**config.mk**
```make
export PLATFORM = asap7
export DESIGN_NAME = image_affine_streamer
export DESIGN_NICKNAME = d
export VERILOG_FILES = /design/src/rtl/image_affine_streamer.sv
export SDC_FILE = /design/constraint.sdc
export NUM_CORES = 1
export LEC_CHECK = 0
export ABC_CLOCK_PERIOD_IN_PS = 1700
export BUFFER_PORTS_ARGS = -buffer_cell BUFx2_ASAP7_75t_R
export CAP_MARGIN = 10
export CORE_ASPECT_RATIO = 0.6
export CORE_MARGIN = 2
export CORE_UTILIZATION = 58
export CORNER = WC
export CTS_CLUSTER_DIAMETER = 40
export DETAILED_ROUTE_END_ITERATION = 7
export PLACE_DENSITY_LB_ADDON = 0.25
export SLEW_MARGIN = 20
export SYNTH_ARGS = -nofsm -noshare
export SYNTH_HDL_FRONTEND = slang
export SYNTH_SLANG_ARGS = --single-unit
```
**constraint.sdc**
```tcl
# times in ps, capacitances in fF
create_clock -name i_clk -period 1700 [get_ports i_clk]
set_input_delay 340 -clock i_clk [delete_from_list [all_inputs] [get_ports i_clk]]
set_output_delay 340 -clock i_clk [all_outputs]
set_load 3 [all_outputs]
```
**src/rtl/image_affine_streamer.sv**
```systemverilog
// Sprite rotator/mirror stage: rasters destination pixels, inverse-maps them through
// cos/sin into the sprite SRAM and streams colour indices out over valid/ready.
module image_affine_streamer #(
  parameter int unsigned IMAGE_SIZE  = 32,
  parameter int unsigned COOR_WIDTH  = 5,
  parameter int unsigned COLOR_WIDTH = 4,
  parameter int unsigned TRIG_WIDTH  = 10,
  parameter int unsigned FRAC_BITS   = 8
) (
  input  logic                         i_clk,
  input  logic                         i_rst_n,
  input  logic                         i_start,
  input  logic signed [TRIG_WIDTH-1:0] i_cos,
  input  logic signed [TRIG_WIDTH-1:0] i_sin,
  input  logic                         i_flip_h,
  input  logic                         i_flip_v,
  output logic                         o_rd_en,
  output logic [2*COOR_WIDTH-1:0]      o_rd_addr,
  input  logic [COLOR_WIDTH-1:0]       i_rd_data,
  output logic                         o_valid,
  input  logic                         i_ready,
  output logic [COLOR_WIDTH-1:0]       o_pixel,
  output logic                         o_opacity,
  output logic [COOR_WIDTH-1:0]        o_H,
  output logic [COOR_WIDTH-1:0]        o_V,
  output logic                         o_last,
  output logic                         o_busy,
  output logic                         o_done
);

  localparam int unsigned D_W   = COOR_WIDTH + 2;
  localparam int unsigned P_W   = TRIG_WIDTH + COOR_WIDTH + 3;
  localparam int unsigned SHIFT = FRAC_BITS + 1;
  localparam logic [COOR_WIDTH-1:0] C_MAX  = COOR_WIDTH'(IMAGE_SIZE - 1);
  localparam logic signed [D_W-1:0] CENTRE = D_W'(IMAGE_SIZE - 1);
  localparam logic signed [P_W-1:0] BIAS   = P_W'(IMAGE_SIZE << FRAC_BITS);

  typedef enum logic [1:0] {
    S_IDLE  = 2'd0,
    S_RUN   = 2'd1,
    S_DRAIN = 2'd2
  } state_t;

  state_t state_q, state_d;

  logic                         en;
  logic                         last_hs_c;
  logic                         cnt_last_c;

  logic signed [TRIG_WIDTH-1:0] cfg_cos, cfg_sin;
  logic                         cfg_flip_h, cfg_flip_v;
  logic [COOR_WIDTH-1:0]        cnt_h, cnt_v;

  logic                         s1_valid;
  logic signed [D_W-1:0]        s1_dx, s1_dy;
  logic [COOR_WIDTH-1:0]        s1_h, s1_v;

  logic                         s2_valid;
  logic signed [P_W-1:0]        s2_sx, s2_sy;
  logic [COOR_WIDTH-1:0]        s2_h, s2_v;

  logic signed [P_W-1:0]        src_h_c, src_v_c;
  logic [COOR_WIDTH-1:0]        bits_h_c, bits_v_c, addr_h_c, addr_v_c;
  logic                         out_c;

  logic                         s3_valid, s3_out;
  logic [COOR_WIDTH-1:0]        s3_h, s3_v;
  logic [2*COOR_WIDTH-1:0]      s3_addr;

  logic                         s4_valid, s4_out;
  logic [COOR_WIDTH-1:0]        s4_h, s4_v;
  logic                         rd_pend;
  logic [COLOR_WIDTH-1:0]       hold;
  logic [COLOR_WIDTH-1:0]       pix_c;

  assign en         = !o_valid || i_ready;
  assign last_hs_c  = o_valid && i_ready && o_last;
  assign cnt_last_c = (cnt_h == C_MAX) && (cnt_v == C_MAX);
  assign o_busy     = (state_q != S_IDLE);
  assign o_rd_en    = en && s3_valid && !s3_out;
  assign o_rd_addr  = s3_addr;

  always_ff @(posedge i_clk) begin
    if (!i_rst_n) state_q <= S_IDLE;
    else          state_q <= state_d;
  end

  always_comb begin
    state_d = state_q;
    case (state_q)
      S_IDLE:  if (i_start) state_d = S_RUN;
      S_RUN:   if (en && cnt_last_c) state_d = S_DRAIN;
      S_DRAIN: if (last_hs_c) state_d = S_IDLE;
      default: state_d = S_IDLE;
    endcase
  end

  // Frame configuration and raster issue counter
  always_ff @(posedge i_clk) begin
    if (!i_rst_n) begin
      cfg_cos    <= '0;
      cfg_sin    <= '0;
      cfg_flip_h <= 1'b0;
      cfg_flip_v <= 1'b0;
      cnt_h      <= '0;
      cnt_v      <= '0;
      o_done     <= 1'b0;
    end else begin
      o_done <= (state_q == S_DRAIN) && last_hs_c;
      if ((state_q == S_IDLE) && i_start) begin
        cfg_cos    <= i_cos;
        cfg_sin    <= i_sin;
        cfg_flip_h <= i_flip_h;
        cfg_flip_v <= i_flip_v;
        cnt_h      <= '0;
        cnt_v      <= '0;
      end else if ((state_q == S_RUN) && en) begin
        cnt_h <= cnt_h + COOR_WIDTH'(1);
        if (cnt_h == C_MAX) cnt_v <= cnt_v + COOR_WIDTH'(1);
      end
    end
  end

  // S1/S2: centre the doubled coordinate, then rotate at full precision
  always_ff @(posedge i_clk) begin
    if (!i_rst_n) begin
      s1_valid <= 1'b0;
      s1_dx    <= '0;
      s1_dy    <= '0;
      s1_h     <= '0;
      s1_v     <= '0;
      s2_valid <= 1'b0;
      s2_sx    <= '0;
      s2_sy    <= '0;
      s2_h     <= '0;
      s2_v     <= '0;
    end else if (en) begin
      s1_valid <= (state_q == S_RUN);
      s1_dx    <= $signed({1'b0, cnt_h, 1'b0}) - CENTRE;
      s1_dy    <= $signed({1'b0, cnt_v, 1'b0}) - CENTRE;
      s1_h     <= cnt_h;
      s1_v     <= cnt_v;
      s2_valid <= s1_valid;
      s2_sx    <= (P_W'(cfg_cos) * P_W'(s1_dx)) + (P_W'(cfg_sin) * P_W'(s1_dy));
      s2_sy    <= (P_W'(cfg_cos) * P_W'(s1_dy)) - (P_W'(cfg_sin) * P_W'(s1_dx));
      s2_h     <= s1_h;
      s2_v     <= s1_v;
    end
  end

  // Back to source pixel units; any bit above the coordinate field means out of range
  always_comb begin
    src_h_c  = (s2_sx + BIAS) >>> SHIFT;
    src_v_c  = (s2_sy + BIAS) >>> SHIFT;
    out_c    = (src_h_c[P_W-1:COOR_WIDTH] != '0) || (src_v_c[P_W-1:COOR_WIDTH] != '0);
    bits_h_c = src_h_c[COOR_WIDTH-1:0];
    bits_v_c = src_v_c[COOR_WIDTH-1:0];
    addr_h_c = cfg_flip_h ? (C_MAX - bits_h_c) : bits_h_c;
    addr_v_c = cfg_flip_v ? (C_MAX - bits_v_c) : bits_v_c;
  end

  always_ff @(posedge i_clk) begin
    if (!i_rst_n) begin
      s3_valid <= 1'b0;
      s3_out   <= 1'b0;
      s3_h     <= '0;
      s3_v     <= '0;
      s3_addr  <= '0;
      s4_valid <= 1'b0;
      s4_out   <= 1'b0;
      s4_h     <= '0;
      s4_v     <= '0;
    end else if (en) begin
      s3_valid <= s2_valid;
      s3_out   <= out_c;
      s3_h     <= s2_h;
      s3_v     <= s2_v;
      s3_addr  <= {addr_v_c, addr_h_c};
      s4_valid <= s3_valid;
      s4_out   <= s3_out;
      s4_h     <= s3_h;
      s4_v     <= s3_v;
    end
  end

  // Read data lands one cycle after the strobe whether or not the pipe moves
  always_ff @(posedge i_clk) begin
    if (!i_rst_n) begin
      rd_pend <= 1'b0;
      hold    <= '0;
    end else begin
      rd_pend <= o_rd_en;
      if (rd_pend) hold <= i_rd_data;
    end
  end

  assign pix_c = s4_out ? '0 : (rd_pend ? i_rd_data : hold);

  always_ff @(posedge i_clk) begin
    if (!i_rst_n) begin
      o_valid   <= 1'b0;
      o_pixel   <= '0;
      o_opacity <= 1'b0;
      o_H       <= '0;
      o_V       <= '0;
      o_last    <= 1'b0;
    end else if (en) begin
      o_valid   <= s4_valid;
      o_pixel   <= pix_c;
      o_opacity <= !s4_out && (pix_c != '0);
      o_H       <= s4_h;
      o_V       <= s4_v;
      o_last    <= s4_valid && (s4_h == C_MAX) && (s4_v == C_MAX);
    end
  end

endmodule
```
==> results of run 1 <==
per-stage QoR:
stage          utilization [%]  instances
5_1_grt                   60.8       2080
4_1_cts                   60.6       2077
6_report                  60.8       2080
3_3_place_gp              58.2       2045
3_5_place_dp              58.2       2045
2_1_floorplan                -       2040
worst min path at each step:
stage / startpoint / endpoint / slack, ps / cells after the start
after floorplan: s4_valid / o_valid / 85 / 1
after global placement: state_q[1] / state_q[0] / 93 / 1
after detailed placement: cnt_v[3] / cnt_v[3] / 93 / 1
after CTS: cnt_v[3] / cnt_v[3] / 94 / 1
after global routing: cnt_v[3] / cnt_v[3] / 96 / 1
final: cnt_v[3] / cnt_v[3] / 93 / 1
cell usage in the layout, fill, tap and decap left out, drive strengths merged:
cell type and instances:
AND2 70, AND3 27, AND4 6, AO21 53
AO22 5, AO221 12, AO222 2, AO31 1
AO32 7, AOI21 8, AOI211 4, AOI22 3
AOI221 2, BUF 113, CKINVDC 9, DFFHQN 132
FA 214, INV 405, MAJ 42, NAND2 129
NOR2 184, OA21 31, OA211 108, OA31 2
OAI21 16, OAI22 2, OR2 98, OR3 43
OR4 16, OR5 7, XNOR2 144, XOR2 44
report_power, final:
part           internal, mW  switching [mW]
logic                 0.179           0.169
registers            0.0875         0.00879
clock network        0.0630          0.0425
final cells by class:
class,instances,area share (%)
Clock buffer,18,2.42
Multi-Input combinational cell,1280,67.4
Sequential cell,132,16.3
Clock inverter,14,1.48
Inverter,400,7.39
Tap cell,141,1.73
Timing Repair Buffer,95,3.23
synth_stat cells, drive strengths merged, types with 3 or more instances:
| master | n |
|---|---|
| AND2 | 70 |
| OR5 | 7 |
| BUF | 228 |
| AO22 | 5 |
| NOR2 | 184 |
| AOI211 | 4 |
| AO21 | 53 |
| AO32 | 7 |
| OA211 | 108 |
| AOI22 | 3 |
| AO221 | 12 |
| OR2 | 98 |
| OAI21 | 16 |
| FA | 214 |
| AND4 | 6 |
| OR3 | 43 |
| AOI21 | 8 |
| AND3 | 27 |
| XNOR2 | 144 |
| INV | 400 |
| DFFHQN | 132 |
| OR4 | 16 |
| MAJ | 42 |
| XOR2 | 44 |
| OA21 | 31 |
| NAND2 | 129 |
worst register-to-register path, stage by stage (launching register included):
cell and delay, ps:
DFFHQNx2 171, INVx2 82, AND2x2 60, NOR2x1 46, OR2x2 71, XNOR2x2 68
FAx1 62, INVx1 29, FAx1 65, INVx1 30, FAx1 65, INVx1 30
FAx1 65, INVx1 29, FAx1 186, OA211x2 120, AO221x1 57, AO21x1 46
OA211x2 51, OA211x2 49
per-layer routing:
| layer | up-vias | wire length [um] | track usage (%) |
|---|---|---|---|
| M1 | 5449 | - | - |
| M2 | 8753 | 1960 | 27.7 |
| M3 | 1323 | 2070 | 17.2 |
| M4 | 103 | 961 | 5.80 |
| M5 | 4 | 67 | 1.17 |
| M6 | 0 | 9 | 0 |
| M7 | - | 0 | 0 |
registers in the layout (all words and copies together), names as in the netlist, 2 cells and up:
| name | cells |
|---|---|
| s2_v | 5 |
| s3_h | 5 |
| cnt_h | 5 |
| s2_sx | 8 |
| o_rd_addr | 10 |
| s4_h | 5 |
| hold | 4 |
| s1_dy | 5 |
| s4_v | 5 |
| cnt_v | 5 |
| o_V | 5 |
| s1_dx | 6 |
| o_H | 5 |
| cfg_cos | 10 |
| s2_h | 5 |
| state_q | 2 |
| o_pixel | 4 |
| s2_sy | 8 |
| cfg_sin | 10 |
| s3_v | 5 |
logic make-up (layout without fill, tap and decap cells):
logic type | after synthesis | count (layout) | synth area share [%]
buf+inv | 628 | 527 | 14.9
simple gates | 580 | 580 | 22.0
fa+ha+maj | 256 | 256 | 21.1
compound gates | 256 | 256 | 12.6
xor+xnor | 188 | 188 | 13.0
flops | 132 | 132 | 16.5
==> impl_results.md, run 1 <==
- Status: completed
- R2R Path End: s2_sy[15]
- R2R depth: 19
- Longest Clk Path Bufs: 2
- First-pass GRT wire length: 7860 um
- Chip Width: between 20 and 30 um
- Max Fanout on Critical Path: 25
- FILL cells: just over 2000
- Critical Path RT: 1804 ps
- Vias in the first global route: 14300
- Yosys cell types: 37
- Detail Route Antenna Nets: 0
- Pin count of the biggest net entering global routing: 101
- Final setup viols: 0
- Worst path max stage delay: between 150 and 200 ps
- Crit path cell chain: INVx2, AND2x2, NOR2x1, OR2x2, XNOR2x2, FAx1, INVx1, FAx1, INVx1, FAx1, INVx1, FAx1, INVx1, FAx1, OA211x2, AO221x1, AO21x1, OA211x2, OA211x2
- Type of the most critical hold path: reg2reg
- Worst r2r src: s1_dx[1]
- Fin area: 237 sq um
- Yosys reg bits: 132
- Ys async rst share: 0%
- Clk slew on worst S/H paths: 22 ps
- # DRC: 0
- Mean Syn Cell Area: 0.114 sq um
- Die Ht: 19.5 um
- Mapped cell area: 233 sq um
- Max Slew Vio Count: 0
- Post-DP Area: ~230 sq um
- Core ar.: 390 sq um
- H-tree levels: 4
- Final critical-path required period: 1397 ps
- Share of post-route cells with drive strength above 1: 35.0%
- Hpwl dp: a little over 4000 um
- End of the critical path: s2_sy[15]
- Mapped Cells: 2040
- Rows: 56
- Post-Route WL: between 5000 and 6000 um
- Yosys top cell by area: FAx1
- Synth-to-Final Area Change: 1.74%
- Post-route total power: roughly 0.55 mW
- Synth top area share: 18.7%
- Yosys warnings: 1
- Lkg Pwr: 2840 nW
- GR Util All Layers: a little over a tenth
- Root Driver: BUFx8
- CTS buffer count: 17
- Vias: roughly 16000
- Worst setup EP type: flip-flop
- Fin. Hold Viols: 0
- VDD IR max: 0.00181 V
- TNS Setup: 0 ps
- Place WS: 312 ps
- Top Ports: 60
- DIE AREA: 584 sq um
- Top post-synthesis cells by area: FAx1 19%, DFFHQNx1 17%, XNOR2x2 9.6%
- Worst Skew: about 12 ps
- CP Data Arrival Time: 1501 ps
- Final nets: 2170
- WP depth: 19
- WHS: 93.4 ps
- Mapped Nets: 2284
- WL/cell: 2.44 um
- Top_reg_cell synth: DFFHQNx1
- Register Area: slightly below 40 sq um
- Crit share post-route: 82.2%
- Slew @ Worst Pin: 250 ps
- Final Worst Setup Slack: 303 ps
- CP startpoint kind: flip-flop
- DRT iter0 DRCs: 541
- Slowest CP cell: FAx1
- CP Class: reg2reg
- Setup bufs post-CTS: 0
- Fmax: 0.716 GHz
- Multi-input logic area: around 160 sq um
- Critical Path Most Common Cell: FAx1
- Via density: 7.52
- Cell Pwr Density: approximately 2300 nW/um^2
- Skew-Pair Late Insertion Delay: 118 ps
- Unrepaired setup endpoints after global routing: no
- Hold Buf Count CTS: 0
- Worst Setup SP: s1_dx[1]
- Relative slew slack: 21.8%
- Post_cts resized: 0
- Gr ovfl total: 0
- Ant. Diodes: 0
- Bufs and invs on worst path: 5
- Detailed Routing Iterations Pass 1: 4
- # port buffers: 59
- CTS tree: built
- CP delay by family, top: adder cells
- Starting Density: 59.7%
- Total of max-cap violations: 0
- # clock sinks: 132
- R2R setup slack: 303 ps
- Placer congestion estimate: 0.616
- Sequential fraction of the synthesis area: 16.5%
Note: power is estimated with default switching activity, not from simulation.
==> inputs of run 2 (changes only) <==
- ABC_CLOCK_PERIOD_IN_PS: 1700 -> 1235
- clock period: 1700 -> 1235 ps (I/O delays scaled with it)
==> run 2 against run 1 <==
Compared with the run above: sequential power rose by 33%; critical endpoint is now s2_sx[16]; via count grew 5.9%; largest cell class unchanged; die area is the same; the flow now finishes with violations (setup timing); sequential share of layout area decreased by 0.99 points; non-clock buffer count grew 168; count of clock-buffer cells in the layout fell by 1; power up 46%; largest power group unchanged; critical path depth stayed put; sequential cell count unchanged; clock power increased by 38%; global-route usage rose by 0.48 points; register-to-register slack worse by 330 ps.
==> impl_results.md, run 2 (same netlist as run 1, synthesis figures left out) <==
- Wl on M2: 1890 um (-3.9%)
- Final Worst Setup Slack: -26.2 ps (-329 ps)
- Max Slew Vio Count: 0 (unchanged)
- DIE AREA: 584 sq um (unchanged)
- DP Cell Count: 2171 (+6.2%)
- Commonest cells after routing, fill and taps aside: 394 x INVx1, 214 x FAx1, 196 x BUFx2
- Lkg Pwr: 3120 nW (+10%)
- WL/cell: 2.38 um (-2.4%)
- CP Data Arrival Time: 1364 ps (-138 ps)
- Crit share post-route: 102% (+20 points)
- # clock sinks: 132 (unchanged)
- FILL cells: 2013 (-0.45%)
- Most common cell after layout, fill and taps aside: INVx1
- Post-Route WL: 5350 um (+5.4%)
- CP startpoint kind: flip-flop
- VDD IR max: 0.00248 V (+37%)
- Failing checks: setup timing
- Final setup viols: 4 (+4)
- Hpwl dp: 4330 um (+7.2%)
- R2R depth: 19 (unchanged)
- Cell Pwr Density: 3190 nW/um^2 (+37%)
- Skew-Pair Late Insertion Delay: 121 ps (+3 ps)
- Fin. Hold Viols: 0 (unchanged)
- Type of the most critical hold path: reg2reg
- Share of post-route cells with drive strength above 1: 40.6% (+5.6 points)
- Fin area: 253 sq um (+6.5%)
- DR WL M4: 1070 um (+11%)
- Die Ht: 19.5 um (unchanged)
- Chip Width: 29.9 um (unchanged)
- Multi-input logic area: 160 sq um (+0.20%)
- Unrepaired setup endpoints after global routing: yes
- Longest Clk Path Bufs: 2 (unchanged)
- CP Class: reg2reg
- Vias in the first global route: 14900 (+4.7%)
- Final critical-path required period: 1261 ps (-136 ps)
- Register Area: 38.7 sq um (about the same)
- # DRC: 0 (unchanged)
- Placer congestion estimate: 0.637 (+3.5%)
- Bufs and invs on worst path: 5 (unchanged)
- Final non-filler cell total: 2248 (+8.1%)
- Fmax: 0.793 GHz (+11%)
- Pin count of the biggest net entering global routing: 91 (-9.9%)
- DR WL M3: 2270 um (+9.8%)
- DRT iter0 DRCs: 429 (-21%)
- CTS buffer count: 17 (unchanged)
- WP depth: 19 (unchanged)
- Hold Path Cell Cnt: 1 (unchanged)
- Worst Skew: 14.2 ps (+1.91 ps)
- Worst path max stage delay: 118 ps (-68 ps)
- Total of max-cap violations: 0 (unchanged)
- CP delay by family, top: adder cells
- Place WS: -40.0 ps (-352 ps)
- Worst setup EP type: flip-flop
- Core ar.: 390 sq um (unchanged)
- Root Driver: BUFx8
- CTS tree: built
- Starting Density: 59.7% (unchanged)
- Status: complete, but fails checks
- Post-route core utilization: 64.7% (+4.0 points)
- H-tree levels: 4 (unchanged)
- Critical Path RT: 1338 ps (-466 ps)
- Synth-to-Final Area Change: 8.36%
- Slowest CP cell: DFFHQNx2
- Relative slew slack: 19.9% (-1.9 points)
- Rows: 56 (unchanged)
- Ant. Diodes: 0 (unchanged)
- Via density: 7.37 (-2.0%)
- First-pass GRT wire length: 8190 um (+4.2%)
- Top Ports: 60 (unchanged)
- WHS: 94.5 ps (+1.11 ps)
- Max Fanout on Critical Path: 24 (-4.0%)
- Post-DP Area: 238 sq um (+4.6%)
- Critical Path Most Common Cell: FAx1
- Clk slew on worst S/H paths: 22 ps (about the same)
- Detailed Routing Iterations Pass 1: 4 (unchanged)
- Slew @ Worst Pin: 256 ps (+6.10 ps)
- # port buffers: 59 (unchanged)
- Gr ovfl total: 0 (unchanged)
- Crit path cell chain: BUFx10, NOR2x1, FAx1, INVx1, FAx1, INVx1, FAx1, INVx1, FAx1, BUFx2, FAx1, FAx1, AO222x2, AO21x1, AO221x1, AO221x1, OA211x2, OR3x1, AO32x1
- Vias: 16600 (+5.9%)
- Final nets: 2338 (+7.7%)
- Detail Route Antenna Nets: 0 (unchanged)
- GR Util All Layers: 11.0% (+0.48 points)
run 2: report_power, final:
part,internal (mW),switching (mW),leakage [nW]
combinational,0.281,0.246,2610
sequential,0.120,0.00866,358
clock,0.0825,0.0632,158
run 2: worst reg2reg max path, stage delays in order, from the launching register on:
cell,delay [ps]
DFFHQNx2,118
BUFx10,67
NOR2x1,41
FAx1,66
INVx1,30
FAx1,72
INVx1,34
FAx1,113
INVx1,42
FAx1,66
BUFx2,41
FAx1,88
FAx1,90
AO222x2,73
AO21x1,43
AO221x1,60
AO221x1,50
OA211x2,61
OR3x1,44
AO32x1,47
run 2: routing by layer:
metal,track usage (%),vias to the layer above,share of wire (%)
M1,-,5790,-
M2,27.6,9151,35
M3,18.6,1472,42
M4,6.35,139,20
M5,1.48,10,1.8
M6,0.452,0,0.49
M7,0,-,0
run 2: layout make-up:
type | instances | area share (%)
clock buffer | 17 | 2.10
multi-input combinational | 1280 | 63.5
tap | 141 | 1.63
sequential | 132 | 15.3
inverter | 400 | 6.96
clock inverter | 15 | 1.92
timing repair buffer | 263 | 8.62
run 2: timing repair:
action	CTS	global route
setup buffers	8	41
gates resized for setup	20	37
pin swaps	21	53
gates cloned	0	1
hold buffers	0	0
endpoints found under the setup margin	9	14
run 2: per-stage QoR:
stage	power (mW)	TNS, ps
global route	0.835	-295
detailed placement	0.644	-195
floorplan	0.583	0
finish	0.805	-51.0
global placement	0.637	-93.6
CTS	0.793	0
run 2: final timing paths:
kind | endpoint | slack (ps) | startpoint
max | s2_sx[16] | -26 | s1_dy[2]
min | state_q[0] | 95 | state_q[1]
max reg2reg | s2_sx[16] | -26 | s1_dy[2]
min reg2reg | state_q[0] | 95 | state_q[1]
